[src/rtl/fwd_hazard_ctrl.sv]
// fwd_hazard_ctrl
//   Forwarding and load-use hazard controller for the in-order pipeline.
//   Keeps a shift-register record of every in-flight instruction from EX
//   (record 0) through the last result stage (record STAGES-1). From those
//   records it derives the EX operand forward selects, MEM store-data
//   forwarding and the ID load-use stall. It also keeps a saturating count
//   of stall cycles.
//
// Ports
//   clk, rst        clock, synchronous active-high reset
//   id_*            decoded fields of the instruction sitting in ID
//   flush           kill ID and EX (taken branch resolved in EX)
//   stall           hold PC/IF/ID and insert a bubble into EX
//   fwd_a, fwd_b    EX operand source: 0 = regfile, k = result of stage k
//   fwd_c           MEM store data taken from the stage-2 result
//   ex_valid        record 0 holds a live instruction
//   stall_cnt       saturating count of stall cycles
module fwd_hazard_ctrl #(
  parameter int unsigned AW       = 4,
  parameter int unsigned STAGES   = 3,
  parameter int unsigned LOAD_LAT = 2,
  parameter int unsigned ZERO_REG = 1,
  parameter int unsigned CW       = 16,
  localparam int unsigned FW      = $clog2(STAGES)
) (
  input  logic          clk,
  input  logic          rst,
  input  logic          id_valid,
  input  logic [AW-1:0] id_rs,
  input  logic [AW-1:0] id_rt,
  input  logic          id_use_rs,
  input  logic          id_use_rt,
  input  logic [AW-1:0] id_rd,
  input  logic          id_wen,
  input  logic          id_load,
  input  logic          id_store,
  input  logic          flush,
  output logic          stall,
  output logic [FW-1:0] fwd_a,
  output logic [FW-1:0] fwd_b,
  output logic          fwd_c,
  output logic          ex_valid,
  output logic [CW-1:0] stall_cnt
);

  typedef struct packed {
    logic          valid;
    logic          use_rs;
    logic          use_rt;
    logic          wen;
    logic          load;
    logic          store;
    logic [AW-1:0] rs;
    logic [AW-1:0] rt;
    logic [AW-1:0] rd;
  } rec_t;

  rec_t              rec_q [STAGES];
  rec_t              rec_d [STAGES];
  logic [STAGES-1:0] live;
  logic              stall_hit;
  logic              stall_int;
  logic [CW-1:0]     stall_cnt_q;
  logic [CW-1:0]     stall_cnt_d;

  // A record is a live writer when it will actually update the register file.
  always_comb begin
    live = '0;
    for (int k = 0; k < int'(STAGES); k++) begin
      live[k] = rec_q[k].valid & rec_q[k].wen & ((ZERO_REG == 0) | (rec_q[k].rd != '0));
    end
  end

  // Load-use: a load whose data is not yet available by the time the consumer
  // reaches EX must hold ID. Only stages 0..LOAD_LAT-2 can be too early.
  always_comb begin
    stall_hit = 1'b0;
    for (int j = 0; j < int'(STAGES); j++) begin
      if ((j + 2 <= int'(LOAD_LAT)) && live[j] && rec_q[j].load &&
          ((id_use_rs && (id_rs == rec_q[j].rd)) ||
           (id_use_rt && (id_rt == rec_q[j].rd)))) begin
        stall_hit = 1'b1;
      end
    end
    // flush wins over stall; reset forces it low too
    stall_int = ~rst & id_valid & ~flush & stall_hit;
  end

  assign stall = stall_int;

  // Next-state of the record chain: lower stages always advance.
  always_comb begin
    for (int k = 0; k < int'(STAGES); k++) begin
      rec_d[k] = '0;
    end
    if (id_valid && !stall_int && !flush) begin
      rec_d[0].valid  = 1'b1;
      rec_d[0].use_rs = id_use_rs;
      rec_d[0].use_rt = id_use_rt;
      rec_d[0].wen    = id_wen;
      rec_d[0].load   = id_load;
      rec_d[0].store  = id_store;
      rec_d[0].rs     = id_rs;
      rec_d[0].rt     = id_rt;
      rec_d[0].rd     = id_rd;
    end
    for (int k = 1; k < int'(STAGES); k++) begin
      rec_d[k] = rec_q[k-1];
    end
  end

  always_comb begin
    stall_cnt_d = stall_cnt_q;
    if (stall_int && (stall_cnt_q != {CW{1'b1}})) begin
      stall_cnt_d = stall_cnt_q + 1'b1;
    end
  end

  always_ff @(posedge clk) begin
    if (rst) begin
      for (int k = 0; k < int'(STAGES); k++) begin
        rec_q[k] <= '0;
      end
      stall_cnt_q <= '0;
    end else begin
      for (int k = 0; k < int'(STAGES); k++) begin
        rec_q[k] <= rec_d[k];
      end
      stall_cnt_q <= stall_cnt_d;
    end
  end

  assign stall_cnt = stall_cnt_q;
  assign ex_valid  = rec_q[0].valid;

  // Operand forwarding: walk from the oldest stage towards EX so the nearest
  // matching writer overwrites any older one. Loads whose data is not ready
  // yet are skipped; the stall logic keeps a consumer from meeting them.
  always_comb begin
    fwd_a = '0;
    fwd_b = '0;
    for (int k = int'(STAGES) - 1; k >= 1; k--) begin
      if (live[k] && !(rec_q[k].load && (k < int'(LOAD_LAT))) && rec_q[0].valid) begin
        if (rec_q[0].use_rs && (rec_q[k].rd == rec_q[0].rs)) begin
          fwd_a = FW'(k);
        end
        if (rec_q[0].use_rt && (rec_q[k].rd == rec_q[0].rt)) begin
          fwd_b = FW'(k);
        end
      end
    end
  end

  // Store data forwarding into MEM; the store itself never writes, so only
  // the stage-2 writer can be the source.
  if (STAGES >= 3) begin : g_fwd_c
    assign fwd_c = rec_q[1].valid & rec_q[1].store & live[2] & (rec_q[2].rd == rec_q[1].rt);
  end else begin : g_no_fwd_c
    assign fwd_c = 1'b0;
  end

endmodule

[config.mk]
export PLATFORM = asap7
export DESIGN_NAME = fwd_hazard_ctrl
export DESIGN_NICKNAME = d
export VERILOG_FILES = /design/src/rtl/fwd_hazard_ctrl.sv
export SDC_FILE = /design/constraint.sdc
export NUM_CORES = 1
export LEC_CHECK = 0
export BUFFER_PORTS_ARGS = -buffer_cell BUFx3_ASAP7_75t_R
export CAP_MARGIN = 5
export CORE_ASPECT_RATIO = 1.4
export CORE_MARGIN = 0.5
export CORE_UTILIZATION = 63
export CORNER = BC
export CTS_BUF_LIST = BUFx8_ASAP7_75t_R
export CTS_CLUSTER_SIZE = 8
export DETAILED_ROUTE_END_ITERATION = 10
export GPL_TIMING_DRIVEN = 0
export PLACE_DENSITY = 0.95
export SLEW_MARGIN = 20
export SYNTH_ARGS = -nofsm -noshare
export SYNTH_HDL_FRONTEND = slang
export SYNTH_SLANG_ARGS = --single-unit
[constraint.sdc]
# times in ps, capacitances in fF
create_clock -name clk -period 428 [get_ports clk]
set_input_delay 42.8 -clock clk [delete_from_list [all_inputs] [get_ports clk]]
set_output_delay 42.8 -clock clk [all_outputs]
set_load 10 [all_outputs]
After elaboration in Yosys (flattened, before gate mapping)
Memory sizes are Yosys's and may differ from the RTL's.
Index checks and enable logic that the tools add are counted.
{"block": "totals", "ff_bits": 16, "romBits": 0, "wordCells": 65, "input_bits": 21, "latchBits": 0, "ramBits": 54, "out_inout_bits": 23, "n_memories": 1}
{"block": "op_classes", "order_cmp": 0, "reduce_logical": 21, "shifts": 0, "eq_ne": 8, "n_mux": 16, "div_mod_pow": 0, "bitwise": 17, "mul": 0, "addsub": 1}
{"name": "rec_q", "words": 3, "width": 18, "read_ports": 3, "rd_clocked_by_memory_dff": 0, "wr": 3, "line_no": "58", "source": "rec_t rec_q [STAGES];"}
{"op": "two-way mux 18 bit", "n": 4}
{"op": "equality test 4 bit", "n": 7}
{"op": "adder 16 x 1 -> 16 bit, second input constant", "n": 1}
{"op": "two-way mux 2 bit", "n": 8}
{"op": "!= test 16 bit, second input constant", "n": 1}
{"op": "logical AND 1 bit", "n": 14}
{"op": "bitwise AND 1 bit", "n": 12}
{"op": "nonzero test 4 bit", "n": 3}
{"op": "two-way mux 1 bit", "n": 4}
{"op": "logical NOT 1 bit", "n": 3}
{"op": "OR 1 bit", "n": 3}
{"op": "NOT 1 bit", "n": 2}
{"op": "logical OR 1 bit", "n": 1}

Depth between registers and ports, before layout
Gate-level depths: netlist of run 1.
{"block": "depth", "ltp_word": 11, "mapped_depth": 7, "depth_no_buf": 6}

Least setup slack after synthesis of run 1
OpenSTA, ideal clock, no wires.
{"block": "synth_timing", "path_type": "register to output", "from": "mem rec_q[0][21] (netlist bit)", "to": "out fwd_a[1]", "required_ps": 385.2, "arrival_time_ps": 202.4, "setup_slack_ps": 182.8, "stages_incl_launch_ff": 6, "n_path_buf": 0, "path_cell_list": "DFFHQNx1 AND4x1 OR5x1 OR4x1 INVx1 NOR2x1"}
{"element": "start, declared", "line_no": "58"}
{"element": "end, declared", "line_no": "39", "source": "output logic [FW-1:0] fwd_a,"}

==> results of run 1 <==
[metal layers]
metal  global-route usage  wire [um]  vias up
M7                      0          0        -
M6                      0          0        0
M5                0.03537         22        0
M4                0.02445         33       37
M3                 0.2567        341      106
M2                 0.1766        168     1140
M1                      -          -      892
[report_power, final]
group          switching, mW  internal [mW]
combinational         0.0106         0.0168
clock                 0.0622         0.0571
sequential           0.00294          0.186
[worst max-delay path, delay by kind of cell, from the launching register on]
family                    cells  cell delay, ps
AOI/OAI and AO/OA             1              31
xor gates and xnor gates      1              30
buffers and inverters         2              38
DFF                           1              50
and+or+nand+nor               1              45
[logic make-up (layout without fill, tap and decap cells)]
family,count (synthesis),after routing,synth area share
simple gates,99,99,0.2799
flops,52,52,0.4344
buf+inv,35,86,0.05639
xor+xnor,29,29,0.1332
compound gates,22,22,0.09607
[registers in the layout (all words and copies together), names as in the netlist]
name       count
stall_cnt     16
rec_q         36
[Yosys cell counts, types with 2 or more instances]
library cell	instances	share of area
DFFHQNx1_ASAP7_75t_R	52	0.43
INVx1_ASAP7_75t_R	29	0.036
NOR2x1_ASAP7_75t_R	28	0.070
XOR2x2_ASAP7_75t_R	17	0.078
OR4x1_ASAP7_75t_R	12	0.035
XNOR2x2_ASAP7_75t_R	12	0.055
AND3x1_ASAP7_75t_R	11	0.028
AND2x2_ASAP7_75t_R	10	0.025
AND2x4_ASAP7_75t_R	9	0.038
OR3x1_ASAP7_75t_R	9	0.023
OR5x1_ASAP7_75t_R	9	0.030
AO31x2_ASAP7_75t_R	6	0.040
AND4x1_ASAP7_75t_R	5	0.015
AO21x1_ASAP7_75t_R	5	0.013
AOI21x1_ASAP7_75t_R	3	0.010
BUFx2_ASAP7_75t_R	3	0.0063
OR2x2_ASAP7_75t_R	3	0.0075
AOI221x1_ASAP7_75t_R	2	0.012
NAND2x1_ASAP7_75t_R	2	0.0050
OAI21x1_ASAP7_75t_R	2	0.0067
[layout make-up]
cell class	count	area, um^2
Buffer	5	0.6269
Clock buffer	5	0.8748
Clock inverter	3	0.2333
Fill cell	248	12.01
Inverter	30	1.341
Multi-Input combinational cell	150	17.77
Sequential cell	52	15.16
Tap cell	64	1.866
Timing Repair Buffer	43	3.762
[worst min path at each step]
stage | slack, ps | end | start | cells past startpoint
finish | 15 | rec_q[0][12] | id_store | 2
global route | 15 | rec_q[0][12] | id_store | 2
global placement | 34 | rec_q[0][30] | rec_q[0][12] | 1
detailed placement | 34 | rec_q[0][30] | rec_q[0][12] | 1
CTS | 16 | rec_q[0][12] | id_store | 2
floorplan | 33 | rec_q[0][30] | rec_q[0][12] | 1
[stage by stage]
| stage | instance area [um^2] | cells | setup slack [ps] | util | hold WS (ps) |
|---|---|---|---|---|---|
| final | 41.64 | 352 | 150.0 | 0.7761 | 15.44 |
| after global routing | 41.64 | 352 | 146.0 | 0.7761 | 15.37 |
| after CTS | 41.64 | 352 | 151.9 | 0.7761 | 15.92 |
| after detailed placement | 40.53 | 344 | 191.5 | 0.7554 | 34.24 |
| after global placement | 40.53 | 344 | 193.0 | 0.7554 | 33.51 |
| after floorplan | 34.90 | 237 | 182.8 | - | 32.83 |
==> reports/results.md, run 1 <==
| Item | Reported |
|:---|:---|
| Shortest period the worst path allows | 278.0 ps |
| Clock latency at the later pin of the worst-skew pair | 37 ps |
| Count of warnings emitted by yosys | 2 |
| Mapped Avg Cell Area | 0.1473 um^2 |
| Maximum number of pins on one net before global-route repair | 17 |
| Slew Limit Headroom | 0.7895 |
| Most used flip-flop cell after synthesis | DFFHQNx1_ASAP7_75t_R |
| Total Power Consumption | 0.3358 mW |
| Routed vias/inst | 6.179 |
| Flop-to-flop setup slack | 200 ps |
| Count of inserted antenna diode cells | 0 |
| Cell with the largest stage delay on the worst path | DFFHQNx1_ASAP7_75t_R |
| Number of global-route vias before repair | 2197 |
| Final max-slew violation count | 0 |
| I/O pins | 44 |
| Area Overhead vs Synth | 19.30% |
| Worst r2r src | rec_q[0][2] |
| Quantity of I/O buffers inserted on ports | 43 |
| Synthesis-stage register bit count | 52 |
| Number of vias after detailed routing | 2175 |
| Setup-violating endpoint count in the final report | 0 |
| Max-cap violation count | 0 |
| Class of the tightest hold or removal check | primary input to flip-flop |
| Arr. time, crit path | 235 ps |
| Layout net count | 308 |
| Worst Skew | 2.187 ps |
| Fmax | 3598 MHz |
| PostCTS Resize Cnt | 0 |
| Total number of placement rows | 32 |
| Clock input transition at the sequential cells of the worst setup and hold paths | 15 ps |
| Proportion of register bits with asynchronous set or reset after synthesis | 0 |
| Commonest non-fill, non-tap cell in the layout | DFFHQNx1_ASAP7_75t_R |
| Core Box Area | 53.65 um^2 |
| Largest driver fanout on the critical path | 6 |
| Detail-routed net length per standard cell | 1.605 um |
| Worst path max stage delay | 50 ps |
| DR DRC count | 0 |
| Timing startpoint of the critical path | rec_q[0][2] |
| Clock root cell | BUFx8_ASAP7_75t_R |
| Global-route usage over all layers | 0.1041 |
| Maximum clock path buffer count | 2 |
| Actual transition at the worst max-transition pin | 67.35 ps |
| H-tree level count | 2 |
| Count of buffers added by post-CTS timing repair for setup | 0 |
| Nature of the critical path startpoint | flip-flop |
| HPWL after detailed placement | 455.8 um |
| Endpoint of the worst setup timing path | stall |
| Gate count of the mapped netlist | 237 |
| Final hold violation count | 0 |
| End of the worst register-to-register path | rec_q[0][8] |
| Category of the worst setup path capture point | primary output |
| Synthesized net count | 258 |
| CTS tree | built |
| Routed WL | 565 um |
| Cts-stage hold buffer count | 0 |
| Leakage | 26.66 nW |
| Crit-path cells | XNOR2x2 -> OR5x1 -> AO21x2 -> INVx3 -> BUFx3 |
| Worst EP required | 385 ps |
| Initial cell density of the core | 0.6506 |
| Global-route wire length before repair | 924 um |
| Die width | 7.290 um |
| Number of distinct library cell variants in the gate-level netlist after synthesis | 28 |
| Fraction of final layout cells with drive strength greater than 1 | 0.3993 |
| DR pass1 iterations | 2 |
| Run status | finished clean |
| Setup repair after global routing missed its margin | false |
| Peak supply drop | 2.888 mV |
| Clock sink total | 52 |
| DRT antenna net count | 0 |
| Number of cells on the worst reg-to-reg path | 7 |
| Share of the yosys chip area belonging to registers | 0.4344 |
| 1st-iter DRT viols | 21 |
| Chip Height | 9.806 um |
| Routability Congestion | 0.5526 |
| Class of the most critical setup path | flip-flop to primary output |
| TritonCTS Buffers | 5 |
| Global-route congestion overflow total | 0 |
| Cell area power density | 8065 nW/um^2 |
| Commonest cells after routing, fill and taps aside | 52 x DFFHQNx1_ASAP7_75t_R, 43 x BUFx3_ASAP7_75t_R, 30 x INVx1_ASAP7_75t_R |
| Period utilization | 0.6495 |
| Final TNS setup | 0 ps |
| Overall die area | 71.49 um^2 |
| Post-synthesis cell area | 34.91 um^2 |
Note: power is estimated with default switching activity, not from simulation.
==> run 2, diff against run 1 <==
--- a/config.mk
+++ b/config.mk
@@ -9,13 +9,13 @@
 export CAP_MARGIN = 5
 export CORE_ASPECT_RATIO = 1.4
 export CORE_MARGIN = 0.5
-export CORE_UTILIZATION = 63
+export CORE_UTILIZATION = 53
 export CORNER = BC
 export CTS_BUF_LIST = BUFx8_ASAP7_75t_R
 export CTS_CLUSTER_SIZE = 8
 export DETAILED_ROUTE_END_ITERATION = 10
 export GPL_TIMING_DRIVEN = 0
-export PLACE_DENSITY = 0.95
+export PLACE_DENSITY = 0.86
 export SLEW_MARGIN = 20
 export SYNTH_ARGS = -nofsm -noshare
 export SYNTH_HDL_FRONTEND = slang
==> constraint.sdc (replaced) <==
# times in ps, capacitances in fF
create_clock -name clk -period 250 [get_ports clk]
set_input_delay 25 -clock clk [delete_from_list [all_inputs] [get_ports clk]]
set_output_delay 25 -clock clk [all_outputs]
set_load 10 [all_outputs]
==> run 2 against run 1 <==
  * Combinational power grew 97%
  * Sequential cell count is the same
  * Utilization shrank 9.8 points
  * Clock-buffer cell count is the same
  * Largest power group unchanged
==> reports/results.md, run 2 (synthesized netlist as in run 1, its figures left out) <==
| Item | Reported | Change |
|:---|:---|:---|
| 1st-iter DRT viols | 15 | was 21 |
| Share of total power in the clock network | 0.353 | was 0.355 |
| FF/Latch Area | 15.19 um^2 | was 15.16 um^2 |
| Commonest cells after routing, fill and taps aside | 51 x BUFx3_ASAP7_75t_R, 50 x DFFHQNx1_ASAP7_75t_R, 30 x INVx1_ASAP7_75t_R | was 52 x DFFHQNx1_ASAP7_75t_R, 43 x BUFx3_ASAP7_75t_R, 30 x INVx1_ASAP7_75t_R |
| Worst Hold Launch | id_rs[2] | was id_store |
| Final TNS setup | 0 ps | unchanged |
| Number of fill cells in the layout | 298 | was 248 |
| Final hold violation count | 0 | unchanged |
| Leakage | 28.53 nW | was 26.66 nW |
| Fraction of final layout cells with drive strength greater than 1 | 0.4516 | was 0.3993 |
| Top register by number of flip-flops | rec_q | unchanged |
| Nature of the critical path startpoint | flip-flop | unchanged |
| Worst EP required | 225 ps | was 385 ps |
| Class of the most critical setup path | flip-flop to primary output | unchanged |
| Global-route usage over all layers | 0.09066 | was 0.1041 |
| Switching power total | 0.1327 mW | was 0.07571 mW |
| Peak supply drop | 4.946 mV | was 2.888 mV |
| Core Box Area | 64.30 um^2 | was 53.65 um^2 |
| Die width | 7.858 um | was 7.290 um |
| Period utilization | 0.9708 |  |
| Area occupied by multi-input gates | 17.79 um^2 | was 17.77 um^2 |
| Setup-violating endpoint count in the final report | 0 | unchanged |
| Sequential Power Share | 0.555 | was 0.563 |
| Cell area power density | 13380 nW/um^2 | was 8065 nW/um^2 |
| Setup Slack @ Placement | 28.92 ps | was 191.5 ps |
| Worst r2r src | rec_q[0][0] | was rec_q[0][2] |
| Timing startpoint of the critical path | rec_q[0][0] | was rec_q[0][2] |
| Clock sink total | 52 | unchanged |
| Category of the worst setup path capture point | primary output | unchanged |
| I/O pins | 44 | unchanged |
| Run status | finished clean | unchanged |
| DR DRC count | 0 | unchanged |
| TritonCTS Buffers | 5 | unchanged |
| CTS tree | built | unchanged |
| Commonest non-fill, non-tap cell in the layout | BUFx3_ASAP7_75t_R | was DFFHQNx1_ASAP7_75t_R |
| Chip Height | 10.60 um | was 9.806 um |
| Global-route wire length before repair | 931 um | was 924 um |
| Number of global-route vias before repair | 2280 | was 2197 |
| Post-route cell area | 43.58 um^2 | was 41.64 um^2 |
| Max-cap violation count | 0 | unchanged |
| H-tree level count | 2 | unchanged |
| Clock root cell | BUFx8_ASAP7_75t_R | unchanged |
| Power share of the combinational group | 0.093 | was 0.081 |
| Standard cell area after detailed placement | 40.71 um^2 | was 40.53 um^2 |
| Clock latency at the later pin of the worst-skew pair | 39 ps | was 37 ps |
| Detail-routed net length per standard cell | 1.550 um | was 1.605 um |
| Routed vias/inst | 5.942 | was 6.179 |
| Global-route congestion overflow total | 0 | unchanged |
| Initial cell density of the core | 0.5429 | was 0.6506 |
| Layout net count | 330 | was 308 |
| Fmax | 4120 MHz |  |
| Class of the tightest hold or removal check | primary input to flip-flop | unchanged |
| Quantity of I/O buffers inserted on ports | 43 | unchanged |
| Area Overhead vs Synth | 24.85% | was 19.30% |
| Number of vias after detailed routing | 2258 | was 2175 |
| Internal power summed over all cells | 0.4504 mW | was 0.2601 mW |
| Total number of placement rows | 35 | was 32 |
| Slew Limit Headroom | 0.7917 | was 0.7895 |
| Maximum clock path buffer count | 2 | unchanged |
| Routability Congestion | 0.5426 | was 0.5526 |
| Overall die area | 83.30 um^2 | was 71.49 um^2 |
| Shortest period the worst path allows | 242.7 ps |  |
| DRT antenna net count | 0 | unchanged |
| Routed WL | 589 um | was 565 um |
| Clock input transition at the sequential cells of the worst setup and hold paths | 14 ps | was 15 ps |
| Total Power Consumption | 0.5831 mW | was 0.3358 mW |
| Actual transition at the worst max-transition pin | 66.65 ps | was 67.35 ps |
| Max reg flops | 36 | unchanged |
| Largest driver fanout on the critical path | 6 | unchanged |
| Final max-slew violation count | 0 | unchanged |
| Count of inserted antenna diode cells | 0 | unchanged |
| Switching power as a share of total power | 0.2275 | was 0.2254 |
| Setup repair after global routing missed its margin | false | unchanged |
| DR pass1 iterations | 4 | was 2 |
| Setup ws final | 7.301 ps | was 150.0 ps |
| Worst Skew | 2.837 ps | was 2.187 ps |
| HPWL after detailed placement | 450.1 um | was 455.8 um |
| Arr. time, crit path | 218 ps | was 235 ps |
| Maximum number of pins on one net before global-route repair | 17 | unchanged |
[run 2: cell count changes in the layout (fill, tap and decap cells not counted), sizes merged]
cell	change
BUF	+22
[run 2: cell type report]
type	instances	area share
buffer	5	0.01439
clock buffer	5	0.02007
multi-input combinational	150	0.4082
clock inverter	3	0.005353
inverter	30	0.03078
timing repair buffer	65	0.1258
tap	70	0.04684
sequential	52	0.3486
[run 2: worst paths after layout]
path                  end  slack (ps)  cells past startpoint
max                 stall           7                      5
min          rec_q[0][10]         0.7                      2
max reg2reg  rec_q[0][15]          23                      8
min reg2reg  rec_q[0][30]          34                      1
[run 2: critical path, cell delays in order, from the launching register on]
cell                  delay, ps
DFFHQNx1_ASAP7_75t_R         46
XNOR2x2_ASAP7_75t_R          28
OR5x1_ASAP7_75t_R            41
AO21x2_ASAP7_75t_R           27
INVx3_ASAP7_75t_R            12
BUFx3_ASAP7_75t_R            23
[run 2: layer usage]
| layer | wire (um) | share of wire | vias to the layer above | track usage |
|---|---|---|---|---|
| M1 | - | - | 936 | - |
| M2 | 183 | 0.31 | 1194 | 0.1618 |
| M3 | 346 | 0.59 | 90 | 0.2167 |
| M4 | 35 | 0.059 | 38 | 0.02234 |
| M5 | 24 | 0.041 | 0 | 0.03326 |
| M6 | 0 | 0 | 0 | 0 |
| M7 | 0 | 0 | - | 0 |
[run 2: timing repair]
item | CTS | global route
hold buffers | 9 | 5
pin swaps | 1 | 2
endpoints found under the setup margin | 1 | 1
hold endpoints to repair | 9 | 5
setup buffers | 4 | 4
resized for setup | 2 | 1
[run 2: power by group through the flow]
stage | sequential (mW) | combinational, mW | clock [mW]
after floorplan | 0.334 | 0.0320 | 0
after global placement | 0.334 | 0.0462 | 0
after detailed placement | 0.334 | 0.0469 | 0
after CTS | 0.324 | 0.0512 | 0.206
after global routing | 0.324 | 0.0559 | 0.216
final | 0.323 | 0.0539 | 0.206
[run 2: per-stage QoR]
step                utilization  std cells  hold WS, ps
floorplan                     -        237        26.95
detailed placement       0.6331        350        33.69
global placement         0.6331        350        33.28
CTS                      0.6664        371      0.09669
finish                   0.6778        380       0.7420
global route             0.6778        380      0.06263
==> run 3, diff against run 2 <==
--- a/config.mk
+++ b/config.mk
@@ -5,7 +5,7 @@
 export SDC_FILE = /design/constraint.sdc
 export NUM_CORES = 1
 export LEC_CHECK = 0
-export BUFFER_PORTS_ARGS = -buffer_cell BUFx3_ASAP7_75t_R
+export BUFFER_PORTS_ARGS = -buffer_cell BUFx2_ASAP7_75t_R
 export CAP_MARGIN = 5
 export CORE_ASPECT_RATIO = 1.4
 export CORE_MARGIN = 0.5
==> run 3 against run 2 <==
  * Non-clock buffer count fell by 8
  * Sequential share of layout area rose by 1.0 points
  * Utilization fell by 1.9 points
  * Via count fell by 2.8%
  * Cell count fell by 2.1%
  * Clock-buffer cell count did not move
  * Combinational power fell by 11%
  * Hold slack improved by 0.71 ps
  * Sequential power barely moved
  * Critical endpoint unchanged
  * Clock skew fell by 0.84 ps
  * Power fell by 0.86%
==> reports/results.md, run 3 (synthesized netlist as in run 1, its figures left out) <==
| Item | Reported | Change |
|:---|:---|:---|
| Switching power total | 0.1323 mW | was 0.1327 mW |
| Initial cell density of the core | 0.5429 | unchanged |
| DR pass1 iterations | 4 | unchanged |
| DR DRC count | 0 | unchanged |
| Final TNS setup | 0 ps | unchanged |
| Number of cells on the worst reg-to-reg path | 8 | unchanged |
| Layout net count | 322 | was 330 |
| Final max-slew violation count | 0 | unchanged |
| Overall die area | 83.30 um^2 | unchanged |
| Total number of placement rows | 35 | unchanged |
| Period utilization | 0.9806 | was 0.9708 |
| Number of global-route vias before repair | 2242 | was 2280 |
| Worst Hold Launch | id_rt[2] | was id_rs[2] |
| Count of inserted antenna diode cells | 0 | unchanged |
| Maximum number of pins on one net before global-route repair | 17 | unchanged |
| Nature of the critical path startpoint | flip-flop | unchanged |
| Share of total power in the clock network | 0.357 | was 0.353 |
| Routability Congestion | 0.5445 | was 0.5426 |
| Internal power summed over all cells | 0.4458 mW | was 0.4504 mW |
| Core Box Area | 64.30 um^2 | unchanged |
| 1st-iter DRT viols | 26 | was 15 |
| Commonest non-fill, non-tap cell in the layout | BUFx2_ASAP7_75t_R | was BUFx3_ASAP7_75t_R |
| Routed vias/inst | 5.901 | was 5.942 |
| Leakage | 26.87 nW | was 28.53 nW |
| Detail-routed net length per standard cell | 1.503 um | was 1.550 um |
| Max reg flops | 36 | unchanged |
| Peak supply drop | 4.054 mV | was 4.946 mV |
| Global-route congestion overflow total | 0 | unchanged |
| Clock root cell | BUFx8_ASAP7_75t_R | unchanged |
| Quantity of I/O buffers inserted on ports | 43 | unchanged |
| Cell area power density | 13640 nW/um^2 | was 13380 nW/um^2 |
| Die width | 7.858 um | unchanged |
| Switching power as a share of total power | 0.2289 | was 0.2275 |
| Clock latency at the later pin of the worst-skew pair | 38 ps | was 39 ps |
| Number of fill cells in the layout | 317 | was 298 |
| Routed length on M4 | 27 um | was 35 um |
| Setup Slack @ Placement | 28.78 ps | was 28.92 ps |
| I/O pins | 44 | unchanged |
| Maximum clock path buffer count | 2 | unchanged |
| Length of routed wiring on M2 | 177 um | was 183 um |
| CTS tree | built | unchanged |
| TritonCTS Buffers | 5 | unchanged |
| Slew Limit Headroom | 0.7977 | was 0.7917 |
| Setup ws final | 4.855 ps | was 7.301 ps |
| Commonest cells after routing, fill and taps aside | 53 x BUFx2_ASAP7_75t_R, 49 x DFFHQNx1_ASAP7_75t_R, 30 x INVx1_ASAP7_75t_R | was 51 x BUFx3_ASAP7_75t_R, 50 x DFFHQNx1_ASAP7_75t_R, 30 x INVx1_ASAP7_75t_R |
| Sequential Power Share | 0.560 | was 0.555 |
| Category of the worst setup path capture point | primary output | unchanged |
| Arr. time, crit path | 220 ps | was 218 ps |
| M3 wirelength from detailed routing | 333 um | was 346 um |
| Area Overhead vs Synth | 21.39% | was 24.85% |
| Worst Skew | 2.001 ps | was 2.837 ps |
| Clock input transition at the sequential cells of the worst setup and hold paths | 15 ps | was 14 ps |
| Global-route usage over all layers | 0.08790 | was 0.09066 |
| Global-route wire length before repair | 900 um | was 931 um |
| Depth of the worst hold-timing path | 2 | unchanged |
| Shortest period the worst path allows | 245.1 ps | was 242.7 ps |
| Worst EP required | 225 ps | about the same |
| Fmax | 4079 MHz | was 4120 MHz |
| H-tree level count | 2 | unchanged |
| Final hold violation count | 0 | unchanged |
| Setup-violating endpoint count in the final report | 0 | unchanged |
| Clock sink total | 52 | unchanged |
| Endpoint of the worst hold path | rec_q[0][6] | was rec_q[0][10] |
| Chip Height | 10.60 um | unchanged |
| Run status | finished clean | unchanged |
| Class of the most critical setup path | flip-flop to primary output | unchanged |
| Power share of the combinational group | 0.083 | was 0.093 |
| Actual transition at the worst max-transition pin | 64.74 ps | was 66.65 ps |
| Timing startpoint of the critical path | rec_q[0][2] | was rec_q[0][0] |
| Worst r2r src | rec_q[0][2] | was rec_q[0][0] |
| Top register by number of flip-flops | rec_q | unchanged |
| Flop-to-flop setup slack | 22 ps | was 23 ps |
| Max-cap violation count | 0 | unchanged |
| HPWL after detailed placement | 447.5 um | was 450.1 um |
| Class of the tightest hold or removal check | primary input to flip-flop | unchanged |
| Setup repair after global routing missed its margin | false | unchanged |
| DRT antenna net count | 0 | unchanged |
| Largest driver fanout on the critical path | 6 | unchanged |
| Routed WL | 559 um | was 589 um |
| End of the worst register-to-register path | rec_q[0][14] | was rec_q[0][15] |
| Number of vias after detailed routing | 2195 | was 2258 |
| Fraction of final layout cells with drive strength greater than 1 | 0.4404 | was 0.4516 |
run 3: cell types whose count changed in the layout (fill, tap and decap cells not counted):
cell / previous run / this run
DFFHQNx1_ASAP7_75t_R: 50 / 49
DFFHQNx2_ASAP7_75t_R: 2 / 3
BUFx3_ASAP7_75t_R: 51 / 7
BUFx2_ASAP7_75t_R: 17 / 53
run 3: what timing repair did:
action / in CTS / in global routing
pin swaps: 2 / 2
hold buffers: 7 / 1
setup buffers: 4 / 2
hold endpoints to repair: 7 / 1
endpoints found under the setup margin: 1 / 2
resized for setup: 1 / 4
run 3: through the flow:
stage,total power [mW],hold slack [ps],std cells,cell area [um^2],utilization
2_1_floorplan,0.3657,26.95,237,34.90,-
3_3_place_gp,0.3779,33.27,350,40.08,0.6234
3_5_place_dp,0.3785,33.20,350,40.08,0.6234
4_1_cts,0.5783,0.8497,369,42.06,0.6542
5_1_grt,0.5901,0.5003,372,42.37,0.6590
6_report,0.5781,1.447,372,42.37,0.6590
run 3: per-layer routing:
| metal | vias to the layer above | track usage | share of wire |
|---|---|---|---|
| M1 | 920 | - | - |
| M2 | 1153 | 0.1508 | 0.32 |
| M3 | 92 | 0.2156 | 0.60 |
| M4 | 30 | 0.01714 | 0.048 |
| M5 | 0 | 0.03586 | 0.038 |
| M6 | 0 | 0 | 0 |
| M7 | - | 0 | 0 |
run 3: critical path, stage by stage, from the launching register on:
cell and delay [ps]:
DFFHQNx1_ASAP7_75t_R 49, XNOR2x2_ASAP7_75t_R 29, OR5x1_ASAP7_75t_R 40, AO21x2_ASAP7_75t_R 26, INVx3_ASAP7_75t_R 12, BUFx3_ASAP7_75t_R 23
run 3: power groups by stage:
stage	combinational (mW)	clock (mW)	sequential, mW
final	0.0479	0.206	0.324
after detailed placement	0.0441	0	0.334
after global routing	0.0497	0.217	0.324
after global placement	0.0436	0	0.334
after floorplan	0.0320	0	0.334
after CTS	0.0473	0.207	0.324
run 3: worst max path at each step:
stage	endpoint	slack, ps	cells after the start
floorplan	fwd_a[1]	23	5
global route	stall	0.4	5
CTS	stall	0.1	5
global placement	rec_q[0][15]	28	7
detailed placement	rec_q[0][7]	29	7
finish	stall	5	5
run 3: layout make-up:
type	count	area [um^2]	share of cell area
multi-input combinational	150	17.79	0.4198
sequential	52	15.21	0.3589
timing repair buffer	57	4.257	0.1005
tap	70	2.041	0.04818
inverter	30	1.341	0.03166
clock buffer	5	0.8748	0.02065
buffer	5	0.6269	0.01480
clock inverter	3	0.2333	0.005506
